[config.mk]
export PLATFORM = asap7
export DESIGN_NAME = input_ctrl
export DESIGN_NICKNAME = d
export VERILOG_FILES = /design/src/rtl/input_ctrl.sv
export SDC_FILE = /design/constraint.sdc
export NUM_CORES = 1
export LEC_CHECK = 0
export ABC_CLOCK_PERIOD_IN_PS = 570
export BUFFER_PORTS_ARGS = -buffer_cell BUFx2_ASAP7_75t_R
export CAP_MARGIN = 25
export CELL_PAD_IN_SITES_DETAIL_PLACEMENT = 1
export CELL_PAD_IN_SITES_GLOBAL_PLACEMENT = 1
export CORE_ASPECT_RATIO = 1.75
export CORE_MARGIN = 2.5
export CORE_UTILIZATION = 41
export CORNER = WC
export DETAILED_ROUTE_END_ITERATION = 10
export PLACE_DENSITY = 0.87
export SYNTH_ARGS = -nofsm -noshare
export SYNTH_HDL_FRONTEND = slang
export SYNTH_SLANG_ARGS = --single-unit
[constraint.sdc]
# times in ps, capacitances in fF
create_clock -name i_clk -period 570 [get_ports i_clk]
set_input_delay 114 -clock i_clk [delete_from_list [all_inputs] [get_ports i_clk]]
set_output_delay 114 -clock i_clk [all_outputs]
set_load 3 [all_outputs]
[src/rtl/input_ctrl.sv]
// Input-side frame controller: slices a DMA sample stream into FRAME_LEN-sample frames for the FFT core,
// issuing one config word ahead of each frame. Optional short-packet zero padding via INPUT_CTRL_ZERO_PAD_EN.
module input_ctrl #(
    parameter int FRAME_LEN = 256,
    parameter int CNT_W     = 8,
    parameter int SCALE_W   = 8,
    parameter int CFG_W     = 16
) (
    input  logic               i_clk,
    input  logic               i_rst_n,
    input  logic [31:0]        i_data,
    input  logic               i_data_valid,
    input  logic               i_data_last,
    output logic               o_data_ready,
    output logic [31:0]        o_data,
    output logic               o_data_valid,
    output logic               o_data_last,
    input  logic               i_data_ready,
    output logic [CFG_W-1:0]   o_cfg_data,
    output logic               o_cfg_valid,
    input  logic               i_cfg_ready,
    input  logic               i_fwd_inv,
    input  logic [SCALE_W-1:0] i_scale_sch,
    output logic [15:0]        o_frame_cnt,
    output logic               o_busy
);

    typedef enum logic [1:0] {
        ST_CFG    = 2'd0,
        ST_STREAM = 2'd1,
        ST_PAD    = 2'd2
    } state_t;

    localparam logic [CNT_W-1:0] CNT_LAST = CNT_W'(FRAME_LEN - 1);

    state_t             state_q, state_d;
    logic [CNT_W-1:0]   cnt_q, cnt_d;
    logic [31:0]        data_q, data_d;
    logic               valid_q, valid_d;
    logic               last_q, last_d;
    logic               cfg_valid_q, cfg_valid_d;
    logic [CFG_W-1:0]   cfg_data_q, cfg_data_d;
    logic [15:0]        frame_cnt_q, frame_cnt_d;
    logic               data_ready;
    logic               out_fire;

    assign out_fire = valid_q & i_data_ready;

    always_comb begin
        state_d     = state_q;
        cnt_d       = cnt_q;
        data_d      = data_q;
        valid_d     = valid_q;
        last_d      = last_q;
        cfg_valid_d = cfg_valid_q;
        cfg_data_d  = cfg_data_q;
        frame_cnt_d = frame_cnt_q;
        data_ready  = 1'b0;

        // Draining the output register; a same-cycle reload below keeps valid high.
        if (out_fire) begin
            valid_d = 1'b0;
            if (last_q) begin
                frame_cnt_d = frame_cnt_q + 16'd1;
            end
        end

        case (state_q)
            ST_CFG: begin
                if (!cfg_valid_q) begin
                    cfg_valid_d            = 1'b1;
                    cfg_data_d             = '0;
                    cfg_data_d[SCALE_W:0]  = {i_scale_sch, i_fwd_inv};
                end else if (i_cfg_ready) begin
                    cfg_valid_d = 1'b0;
                    state_d     = ST_STREAM;
                end
            end
            ST_STREAM: begin
                data_ready = !valid_q || i_data_ready;
                if (i_data_valid && data_ready) begin
                    data_d  = i_data;
                    valid_d = 1'b1;
                    last_d  = (cnt_q == CNT_LAST);
                    if (cnt_q == CNT_LAST) begin
                        cnt_d   = '0;
                        state_d = ST_CFG;
                    end else begin
                        cnt_d = cnt_q + 1'b1;
`ifdef INPUT_CTRL_ZERO_PAD_EN
                        if (i_data_last) begin
                            state_d = ST_PAD;
                        end
`endif
                    end
                end
            end
            ST_PAD: begin
                // Fill the rest of a short frame with zero samples at the sink's pace.
                if (!valid_q || i_data_ready) begin
                    data_d  = '0;
                    valid_d = 1'b1;
                    last_d  = (cnt_q == CNT_LAST);
                    if (cnt_q == CNT_LAST) begin
                        cnt_d   = '0;
                        state_d = ST_CFG;
                    end else begin
                        cnt_d = cnt_q + 1'b1;
                    end
                end
            end
            default: begin
                state_d = ST_CFG;
            end
        endcase
    end

    always_ff @(posedge i_clk or negedge i_rst_n) begin
        if (!i_rst_n) begin
            state_q     <= ST_CFG;
            cnt_q       <= '0;
            data_q      <= '0;
            valid_q     <= 1'b0;
            last_q      <= 1'b0;
            cfg_valid_q <= 1'b0;
            cfg_data_q  <= '0;
            frame_cnt_q <= '0;
        end else begin
            state_q     <= state_d;
            cnt_q       <= cnt_d;
            data_q      <= data_d;
            valid_q     <= valid_d;
            last_q      <= last_d;
            cfg_valid_q <= cfg_valid_d;
            cfg_data_q  <= cfg_data_d;
            frame_cnt_q <= frame_cnt_d;
        end
    end

    assign o_data_ready = data_ready;
    assign o_data       = data_q;
    assign o_data_valid = valid_q;
    assign o_data_last  = last_q;
    assign o_cfg_data   = cfg_data_q;
    assign o_cfg_valid  = cfg_valid_q;
    assign o_frame_cnt  = frame_cnt_q;
    assign o_busy       = (state_q != ST_CFG) || valid_q;

endmodule

### After elaboration in Yosys (flattened, before gate mapping)

Cells that the tools add are included.

* bits in registers: 70
* input port bits: 47
* output and inout bits: 69
* logic and storage cells: 53

* add/subtract/negate cells: 2
* equality and inequality tests: 7
* muxes and demuxes: 23
* bitwise operators: 2
* reduce and logical (&&, ||, !) cells: 11

Operator list (number)
* 32-bit 2-to-1 mux: 2
* 32-bit case mux with 2 select lines: 1
* 8-bit 2-to-1 mux: 3
* 16-bit by 1-bit adder with 16-bit output, second input constant: 1
* 8-bit case mux with 2 select lines: 1
* 2-bit 2-to-1 mux: 5
* 8-bit by 1-bit adder with 8-bit output, second input constant: 1
* 8-bit equality test, second input constant: 1
* 1-bit 2-to-1 mux: 8
* 2-bit inequality test, second input constant: 4
* 2-bit case mux with 3 select lines: 1
* 1-bit case mux with 2 select lines: 2
* 2-bit AND reduction: 2
* 4-bit AND reduction: 1
* 2-bit nonzero test: 2
* 3-bit AND reduction: 1
* 2-bit by 1-bit equality test with 1-bit output, second input constant: 1
* 2-bit equality test, second input constant: 1
* 2-bit logical NOT: 1
* 1-bit logical OR: 2
* 1-bit AND: 1
* 1-bit logical AND: 1
* 1-bit logical NOT: 1
* 1-bit NOT: 1

### Logic depth before layout (Yosys ltp)

Gate-level depths: netlist of run 1.

* depth after elaboration: 5
* depth in mapped cells: 6
* depth with buffers taken out: 4

### Least setup slack after synthesis of run 1

Ideal clock, no wire load.

* path kind: reg-to-reg
* start point: register cnt_q[0]
* end point: register cnt_q[7]
* library setup time: 34.2 ps
* arrival time: 385.8 ps
* data required time: 535.8 ps
* path slack: 150.0 ps
* cell stages (with the launch flop): 5
* buffers on the path: 0
* clock period less this slack: 420.0 ps
* cell sequence: DFFASRHQNx1 OR4x1 OR5x2 OR3x1 XOR2x2

* longest elaborated chain between the ends: 4
* elaborated cells on any way between the ends: 6
* those cells by class: add/sub (1); eq/ne (1); mux (4)

Ends and longest elaborated chain
* start, declared: RTL line 37 `logic [CNT_W-1:0] cnt_q, cnt_d;`
* start signal, assigned: RTL line 130 `cnt_q <= cnt_d;`
* 8-bit by 1-bit adder with 8-bit output or 8-bit equality test (tied branches)
* 8-bit 2-to-1 mux *: RTL line 85, 104
* 8-bit 2-to-1 mux (on tied branches): RTL line 100, 81
* 8-bit case mux with 2 select lines *: RTL line 68 `case (state_q)`

Mark *: on every way between the ends. The rest lies on a longest branch, timed or not. The select of a mux whose other input is x is not followed.
A chain may end at the register's enable or synchronous reset.

### Final worst setup path of run 1

* start point: register valid_q, in the netlist o_data_valid
* end point: register frame_cnt_q[14], in the netlist o_frame_cnt[14]

* longest elaborated chain between the ends: 2

Ends and longest elaborated chain
* start, declared: RTL line 39 `logic valid_q, valid_d;`
* start signal, assigned: RTL line 132 `valid_q <= valid_d;`
* 1-bit AND: RTL line 47 `assign out_fire = valid_q & i_data_ready;`
* 2-bit AND reduction (no line)
* end signal, assigned: RTL line 136 `frame_cnt_q <= frame_cnt_d;`
* end, declared: RTL line 43 `logic [15:0] frame_cnt_q, frame_cnt_d;`

No other way between the ends.

==> results of run 1 <==
[flip-flops by register name, indices dropped and copies added, names as in the netlist]
register and flops:
state_q 1, o_data 32, o_frame_cnt 16, o_cfg_data 9, o_data_valid 1, o_data_last 1, cnt_q 8, o_cfg_valid 1
[area by class of cell]
type,instances,area [µm²]
well taps,100,2.92
repair buffers,109,8.02
tie cells,76,3.32
flip-flops and latches,69,26.2
multi-input cells,148,15.0
inverters,63,2.76
clock buffers,15,1.79
fillers,800,46.5
[power by group]
group / internal (mW) / leakage [nW] / switching (mW)
combinational: 0.0659 / 330 / 0.0753
sequential: 0.145 / 166 / 0.0233
clock: 0.0443 / 30.9 / 0.0353
[logic make-up after synthesis]
group	count (synthesis)
AOI/OAI and AO/OA	51
other	2
buffers and inverters	81
DFF	69
xor gates and xnor gates	19
and+or+nand+nor	78
[worst register-to-register path, stage delays in order, from the launching register on]
cell and delay, ps:
DFFASRHQNx1 122, OR2x2 56, OR4x1 108, OR5x1 88, XNOR2x2 46
[worst max path at each step]
| stage | cells past startpoint | startpoint | endpoint |
|---|---|---|---|
| final | 4 | o_data_valid$_DFF_PN0_ | o_frame_cnt[14]$_DFFE_PN0P_ |
| after global routing | 4 | o_data_valid$_DFF_PN0_ | o_frame_cnt[11]$_DFFE_PN0P_ |
| after CTS | 4 | o_data_valid$_DFF_PN0_ | o_frame_cnt[14]$_DFFE_PN0P_ |
| after detailed placement | 6 | i_data_ready | cnt_q[1]$_DFFE_PN0P_ |
| after global placement | 6 | i_data_ready | cnt_q[1]$_DFFE_PN0P_ |
| after floorplan | 4 | cnt_q[0]$_DFFE_PN0P_ | cnt_q[7]$_DFFE_PN0P_ |
[routing by layer]
| layer | routed length, µm | GRT usage (%) | vias to the layer above | share of wire [%] |
|---|---|---|---|---|
| M1 | - | - | 1181 | - |
| M2 | 333 | 9.68 | 1736 | 28 |
| M3 | 586 | 12.1 | 190 | 49 |
| M4 | 137 | 3.12 | 83 | 12 |
| M5 | 130 | 4.31 | 0 | 11 |
| M6 | 0 | 0 | 0 | 0 |
| M7 | 0 | 0 | - | 0 |
[through the flow]
stage | setup slack (ps) | cell area (µm²) | instances | total power [mW] | hold slack [ps]
final | 121 | 60.0 | 580 | 0.390 | 52.6
after global routing | 112 | 60.0 | 580 | 0.405 | 47.1
after CTS | 121 | 60.0 | 580 | 0.394 | 50.2
after detailed placement | 116 | 58.2 | 565 | 0.315 | 92.7
after global placement | 126 | 58.2 | 565 | 0.310 | 88.6
after floorplan | 150 | 48.6 | 374 | 0.266 | 83.5
[cell usage in the layout, fill, tap and decap left out]
cell type	count
BUFx4	9
OAI21x1	5
OA211x2	1
BUFx3	2
AOI21x1	1
OA21x2	1
TIEHIx1	69
OR4x1	8
XOR2x2	3
BUFx8	3
OR5x1	2
XNOR2x2	13
AND2x4	1
OR2x2	2
AO21x1	43
DFFASRHQNx1	69
AND2x2	37
NAND2x1	1
NOR2x1	13
XNOR2x1	3
OR5x2	1
AND3x1	1
INVx1	63
OR4x2	2
OR3x1	9
TIELOx1	7
BUFx10	1
NOR3x1	1
BUFx2	108
BUFx5	1
==> qor.yml, run 1 <==
cts_buffers: 9
p_per_area_nw_per_um2: 6500
diodes: 0
ctsHoldBuffers: 0
max_freq_mhz: 2230
crit_path_end_kind: "register"
dieArea_um2: 245
cts_repair_resize_count: 0
holdPathStages: 2
yosys_register_bits: 69
synthAdderAreaFrac_pct: 0
peakVddDrop_v: 0.00138
synth_comb_area_leader: "simple AND/OR/NAND/NOR gates"
post-cts-setup-buffer-count: 0
root_buffer: "BUFx4"
grt_pass1_vias: 3284
synth_top_cells_by_count: "DFFASRHQNx1, INVx1, AO21x1"
hold_viol_final: 0
nNetsFinal: 523
yosys_warnings: 1
die_height_um: 18.9
synthToLayoutAreaGrowth_pct: 32.3
yosysSeqAreaShare_pct: 57.7
synth_xor_area_share_pct: 6.82
synth.most_common_cell: "DFFASRHQNx1"
drv_slew: 0
worstPathRequired_ps: 630
yosysUniqueCellTypes: 26
post-dp-hpwl_um: 963
cp_max_fo: 12
slew_headroom_pct: 19.6
critPathArrivalTime_ps: 509
r2r-end: "o_frame_cnt[14]$_DFFE_PN0P_"
fin_worst_skew_ps: 6.31
setup_viol: 0
synth.top_cell.area_share_pct: 57.7
rsz0062_at_grt: "no"
syn_area_um2: 45.3
hold_path_class: "in2reg"
insertion_delay_ps: 88
cts_tree: "done"
drt_iter0_markers: 101
firstDrtPassIters: 3
worstReg2RegStart: "o_data_valid$_DFF_PN0_"
syn_inst: 300
grt_pass1_wl_um: 1810
clkTransAtPathRegs_ps: 31
die_w_um: 12.9
initial_core_util_pct: 42.6
avgSynthCellArea_um2: 0.151
routedWlPerCell_um: 2.05
async_reset_ff_share_pct: 100
drcViolationCount: 0
io_pins: 116
synth_flop_cell: "DFFASRHQNx1"
cp-start-kind: "register"
tns_ps: 0
synth_compound_area_share_pct: 10.3
synth.largest_area_cell: "DFFASRHQNx1"
grt_max_degree: 53
antenna_left: 0
reg2reg_depth: 4
cap_violations: 0
worstHoldStart: "i_scale_sch[3]"
routed_via_density: 5.50
layout-drive-gt1-share_pct: 38.5
vias: 3190
synth_area_leaders: "DFFASRHQNx1, AO21x1, AND2x2"
cts_buffer_depth: 2
post-route-period-util_pct: 78.8
cp_slowest_cell: "DFFASRHQNx1"
min_to: "o_cfg_data[4]$_DFFE_PN0P_"
path_delay_family: "simple AND/OR/NAND/NOR gates"
final_util_pct: 56.3
place.gp.congestion: 0.551
htreeDepth: 3
synthSimpleGateAreaFrac_pct: 16.0
status: "finished, final reports clean"
rrSetupSlack_ps: 121
slowest_delay_ps: 122
grt-ovfl-total: 0
path_cells: "OR2x2 -> OR4x1 -> OR5x1 -> XNOR2x2"
cts.sinks: 69
track_usage_pct: 5.96
tightest_slew_ps: 257
num_rows: 50
io_buffers: 107
leakage_nw: 526
path_buf_inv: 0
criticalPathCategory: "reg2reg"
core_area_um2: 106
min_period_ps: 449
drt-total-wl_um: 1190
(Power assumes the default switching activity.)
==> run 2: changes to the inputs <==
- ABC_AREA: default -> 1
- ABC_CLOCK_PERIOD_IN_PS: 570 -> 390
- CORE_UTILIZATION: 41 -> 37
- PLACE_DENSITY: 0.87 -> 0.83
- clock period: 570 -> 390 ps (I/O delays scaled with it)
==> qor.yml, run 2 <==
min_to: "o_data[19]$_DFFE_PN0P_"
worstHoldStart: "i_data[19]"
drv_slew: 0  # unchanged
synth_area_leaders: "DFFASRHQNx1, NOR2x1, AO21x1"
status: "finished, final reports clean"
syn_inst: 335  # +12%
peakVddDrop_v: 0.00208  # +51%
cts_buffers: 9  # unchanged
insertion_delay_ps: 90  # +2 ps
dieArea_um2: 275  # +12%
cp_slowest_cell: "DFFASRHQNx1"
htreeDepth: 3  # unchanged
fin_worst_skew_ps: 6.12  # -0.186 ps
yosysUniqueCellTypes: 26  # unchanged
wl_m2_um: 329  # -1.2%
drcViolationCount: 0  # unchanged
synth_flop_cell: "DFFASRHQNx1"
drt_iter0_markers: 103  # +2.0%
root_buffer: "BUFx4"
p_total_uw: 495  # +27%
crit_path_end_kind: "output port"
worstReg2RegStart: "state_q[0]$_DFFE_PN0P_"
rsz0062_at_grt: "yes"
layout_common_cells: "BUFx2, INVx1, DFFASRHQNx1, TIEHIx1, NOR2x1"
core_area_um2: 128  # +20%
wl_m3_um: 625  # +6.7%
cp_max_fo: 3  # -9
antenna_left: 0  # unchanged
track_usage_pct: 5.48  # -0.48 points
hold_slack_ps: 13.2  # -39.4 ps
grt_pass1_wl_um: 1860  # +2.9%
cts_tree: "done"
num_rows: 55  # +10%
internal_power_uw: 319  # +25%
m4_length_um: 128  # -6.6%
die_height_um: 20.1  # +6.5%
routedWlPerCell_um: 1.95  # -4.7%
top_layer: "M5"
grt_pass1_vias: 3469  # +5.6%
syn_area_um2: 48.5  # +7.0%
slew_headroom_pct: 56.3  # +37 points
vias: 3396  # +6.5%
diodes: 0  # unchanged
firstDrtPassIters: 4  # +1
io_buffers: 107  # unchanged
path_cells: "BUFx6f -> NAND2x1 -> BUFx3"
io_pins: 116  # unchanged
cp-start-kind: "register"
drt-total-wl_um: 1250  # +4.9%
synth.most_common_cell: "INVx1"
cts_buffer_depth: 2  # unchanged
post-route-period-util_pct: 98.2
switching_share_pct: 35.4  # +1.0 points
rrSetupSlack_ps: 19  # -103 ps
leakage_nw: 595  # +13%
critPathArrivalTime_ps: 305  # -204 ps
die_w_um: 13.7  # +5.5%
worstPathRequired_ps: 312  # -318 ps
stdcell_area_um2: 64.3  # +7.2%
largest_register_ffs: 32  # unchanged
comb_power_share_pct: 34.7  # -1.6 points
synth.largest_area_cell: "DFFASRHQNx1"
net-switching-power_uw: 175  # +31%
synth_top_cells_by_count: "INVx1, DFFASRHQNx1, NOR2x1"
p_per_area_nw_per_um2: 7700  # +19%
path_buf_inv: 2  # +2
pwr-share-clk_pct: 23.2  # +2.8 points
slowest_delay_ps: 120  # -2 ps
post_dp_cell_area_um2: 61.9  # +6.4%
final_util_pct: 50.4  # -5.9 points
yosys_warnings: 1  # unchanged
hold_viol_final: 0  # unchanged
yosysSeqAreaShare_pct: 53.9  # -3.8 points
min_period_ps: 383
avgSynthCellArea_um2: 0.145  # -4.2%
clkTransAtPathRegs_ps: 35  # +4 ps
post-dp-hpwl_um: 1050  # +9.2%
mostFrequentLayoutCell: "BUFx2"
r2r-end: "o_data[5]$_DFFE_PN0P_"
max_freq_mhz: 2610
synthToLayoutAreaGrowth_pct: 32.5
grt_max_degree: 37  # -30%
setup_viol: 0  # unchanged
nNetsFinal: 571  # +9.2%
path_delay_family: "flip-flops"
tightest_slew_ps: 140  # -117 ps
p_seq_share_pct: 42.0  # -1.2 points
synth.top_cell.area_share_pct: 53.9  # -3.8 points
layout-drive-gt1-share_pct: 31.8  # -6.7 points
cts.sinks: 69  # unchanged
criticalPathCategory: "reg2out"
holdPathStages: 2  # unchanged
reg2reg_depth: 7  # +3
cap_violations: 0  # unchanged
yosys_register_bits: 69  # unchanged
place.gp.congestion: 0.519  # -5.7%
grt-ovfl-total: 0  # unchanged
initial_core_util_pct: 38.0  # -4.5 points
async_reset_ff_share_pct: 100  # unchanged
tns_ps: 0  # unchanged
routed_via_density: 5.32  # -3.2%
hold_path_class: "in2reg"
run 2: cell count changes in the layout (fill, tap and decap cells not counted), moves of 10 or more:
cell | previous run | this run
NOR2x1 | 13 | 50
AND2x2 | 37 | 11
AND3x1 | 1 | 16
XNOR2x2 | 13 | 0
INVx1 | 63 | 75
XOR2x2 | 3 | 15
NAND2x1 | 1 | 11
run 2: how the worst max path moves through the flow:
stage                                       from                          end  slack, ps  cells past startpoint
after floorplan           o_data_valid$_DFF_PN0_  o_frame_cnt[13]$_DFFE_PN0P_         41                      6
after global routing      o_data_valid$_DFF_PN0_                       o_busy         -7                      3
after global placement    o_data_valid$_DFF_PN0_         cnt_q[0]$_DFFE_PN0P_         15                      4
after detailed placement  o_data_valid$_DFF_PN0_         cnt_q[0]$_DFFE_PN0P_         10                      4
final                     o_data_valid$_DFF_PN0_                       o_busy          7                      3
after CTS                 o_data_valid$_DFF_PN0_                 o_data_ready          3                      3
run 2: layout make-up:
cell class / count / area [µm²]
clock buffers: 13 / 1.57
clock inverters: 2 / 0.175
fillers: 924 / 63.2
inverters: 76 / 3.34
multi-input cells: 172 / 17.4
flip-flops and latches: 69 / 26.2
well taps: 110 / 3.21
tie cells: 76 / 3.32
repair buffers: 120 / 9.08
run 2: repair_timing:
item / CTS / global route
setup buffers: 2 / 3
endpoints found under the hold margin: 5 / 0
hold buffers: 1 / 0
endpoints found under the setup margin: 3 / 13
pin swaps: 0 / 1
resized for setup: 3 / 3
run 2: kinds of logic (layout without fill, tap and decap cells):
logic type | count (synthesis) | in the layout | share of synthesized area, %
compound gates | 56 | 56 | 10.8
xor+xnor | 15 | 15 | 4.96
buf+inv | 92 | 211 | 9.98
flops | 69 | 69 | 53.9
other cells | 2 | 76 | 0.180
simple gates | 101 | 101 | 20.2
run 2: through the flow:
stage | instances | worst slack, ps
3_3_place_gp | 617 | 15.3
2_1_floorplan | 409 | 41.4
3_5_place_dp | 617 | 10.5
6_report | 638 | 7.03
5_1_grt | 638 | -6.87
4_1_cts | 635 | 3.48
run 2: worst reg2reg max path, stage delays in order, from the launching register on:
cell and delay, ps:
DFFASRHQNx1 101, BUFx2 41, INVx2 15, NAND2x1 20, NOR2x2 32, BUFx5 77, NOR2x1 44, AO21x1 38
run 2: power groups by stage:
stage | registers [mW] | logic [mW] | clock network (mW)
floorplan | 0.208 | 0.122 | 0
global placement | 0.211 | 0.169 | 0
detailed placement | 0.212 | 0.173 | 0
CTS | 0.208 | 0.174 | 0.118
global route | 0.210 | 0.183 | 0.122
finish | 0.208 | 0.172 | 0.115
run 2: routing by layer:
layer	global-route usage, %	up-vias
M6	0	0
M3	11.6	181
M2	7.92	1815
M5	4.43	0
M4	2.92	103
M7	0	-
M1	-	1297
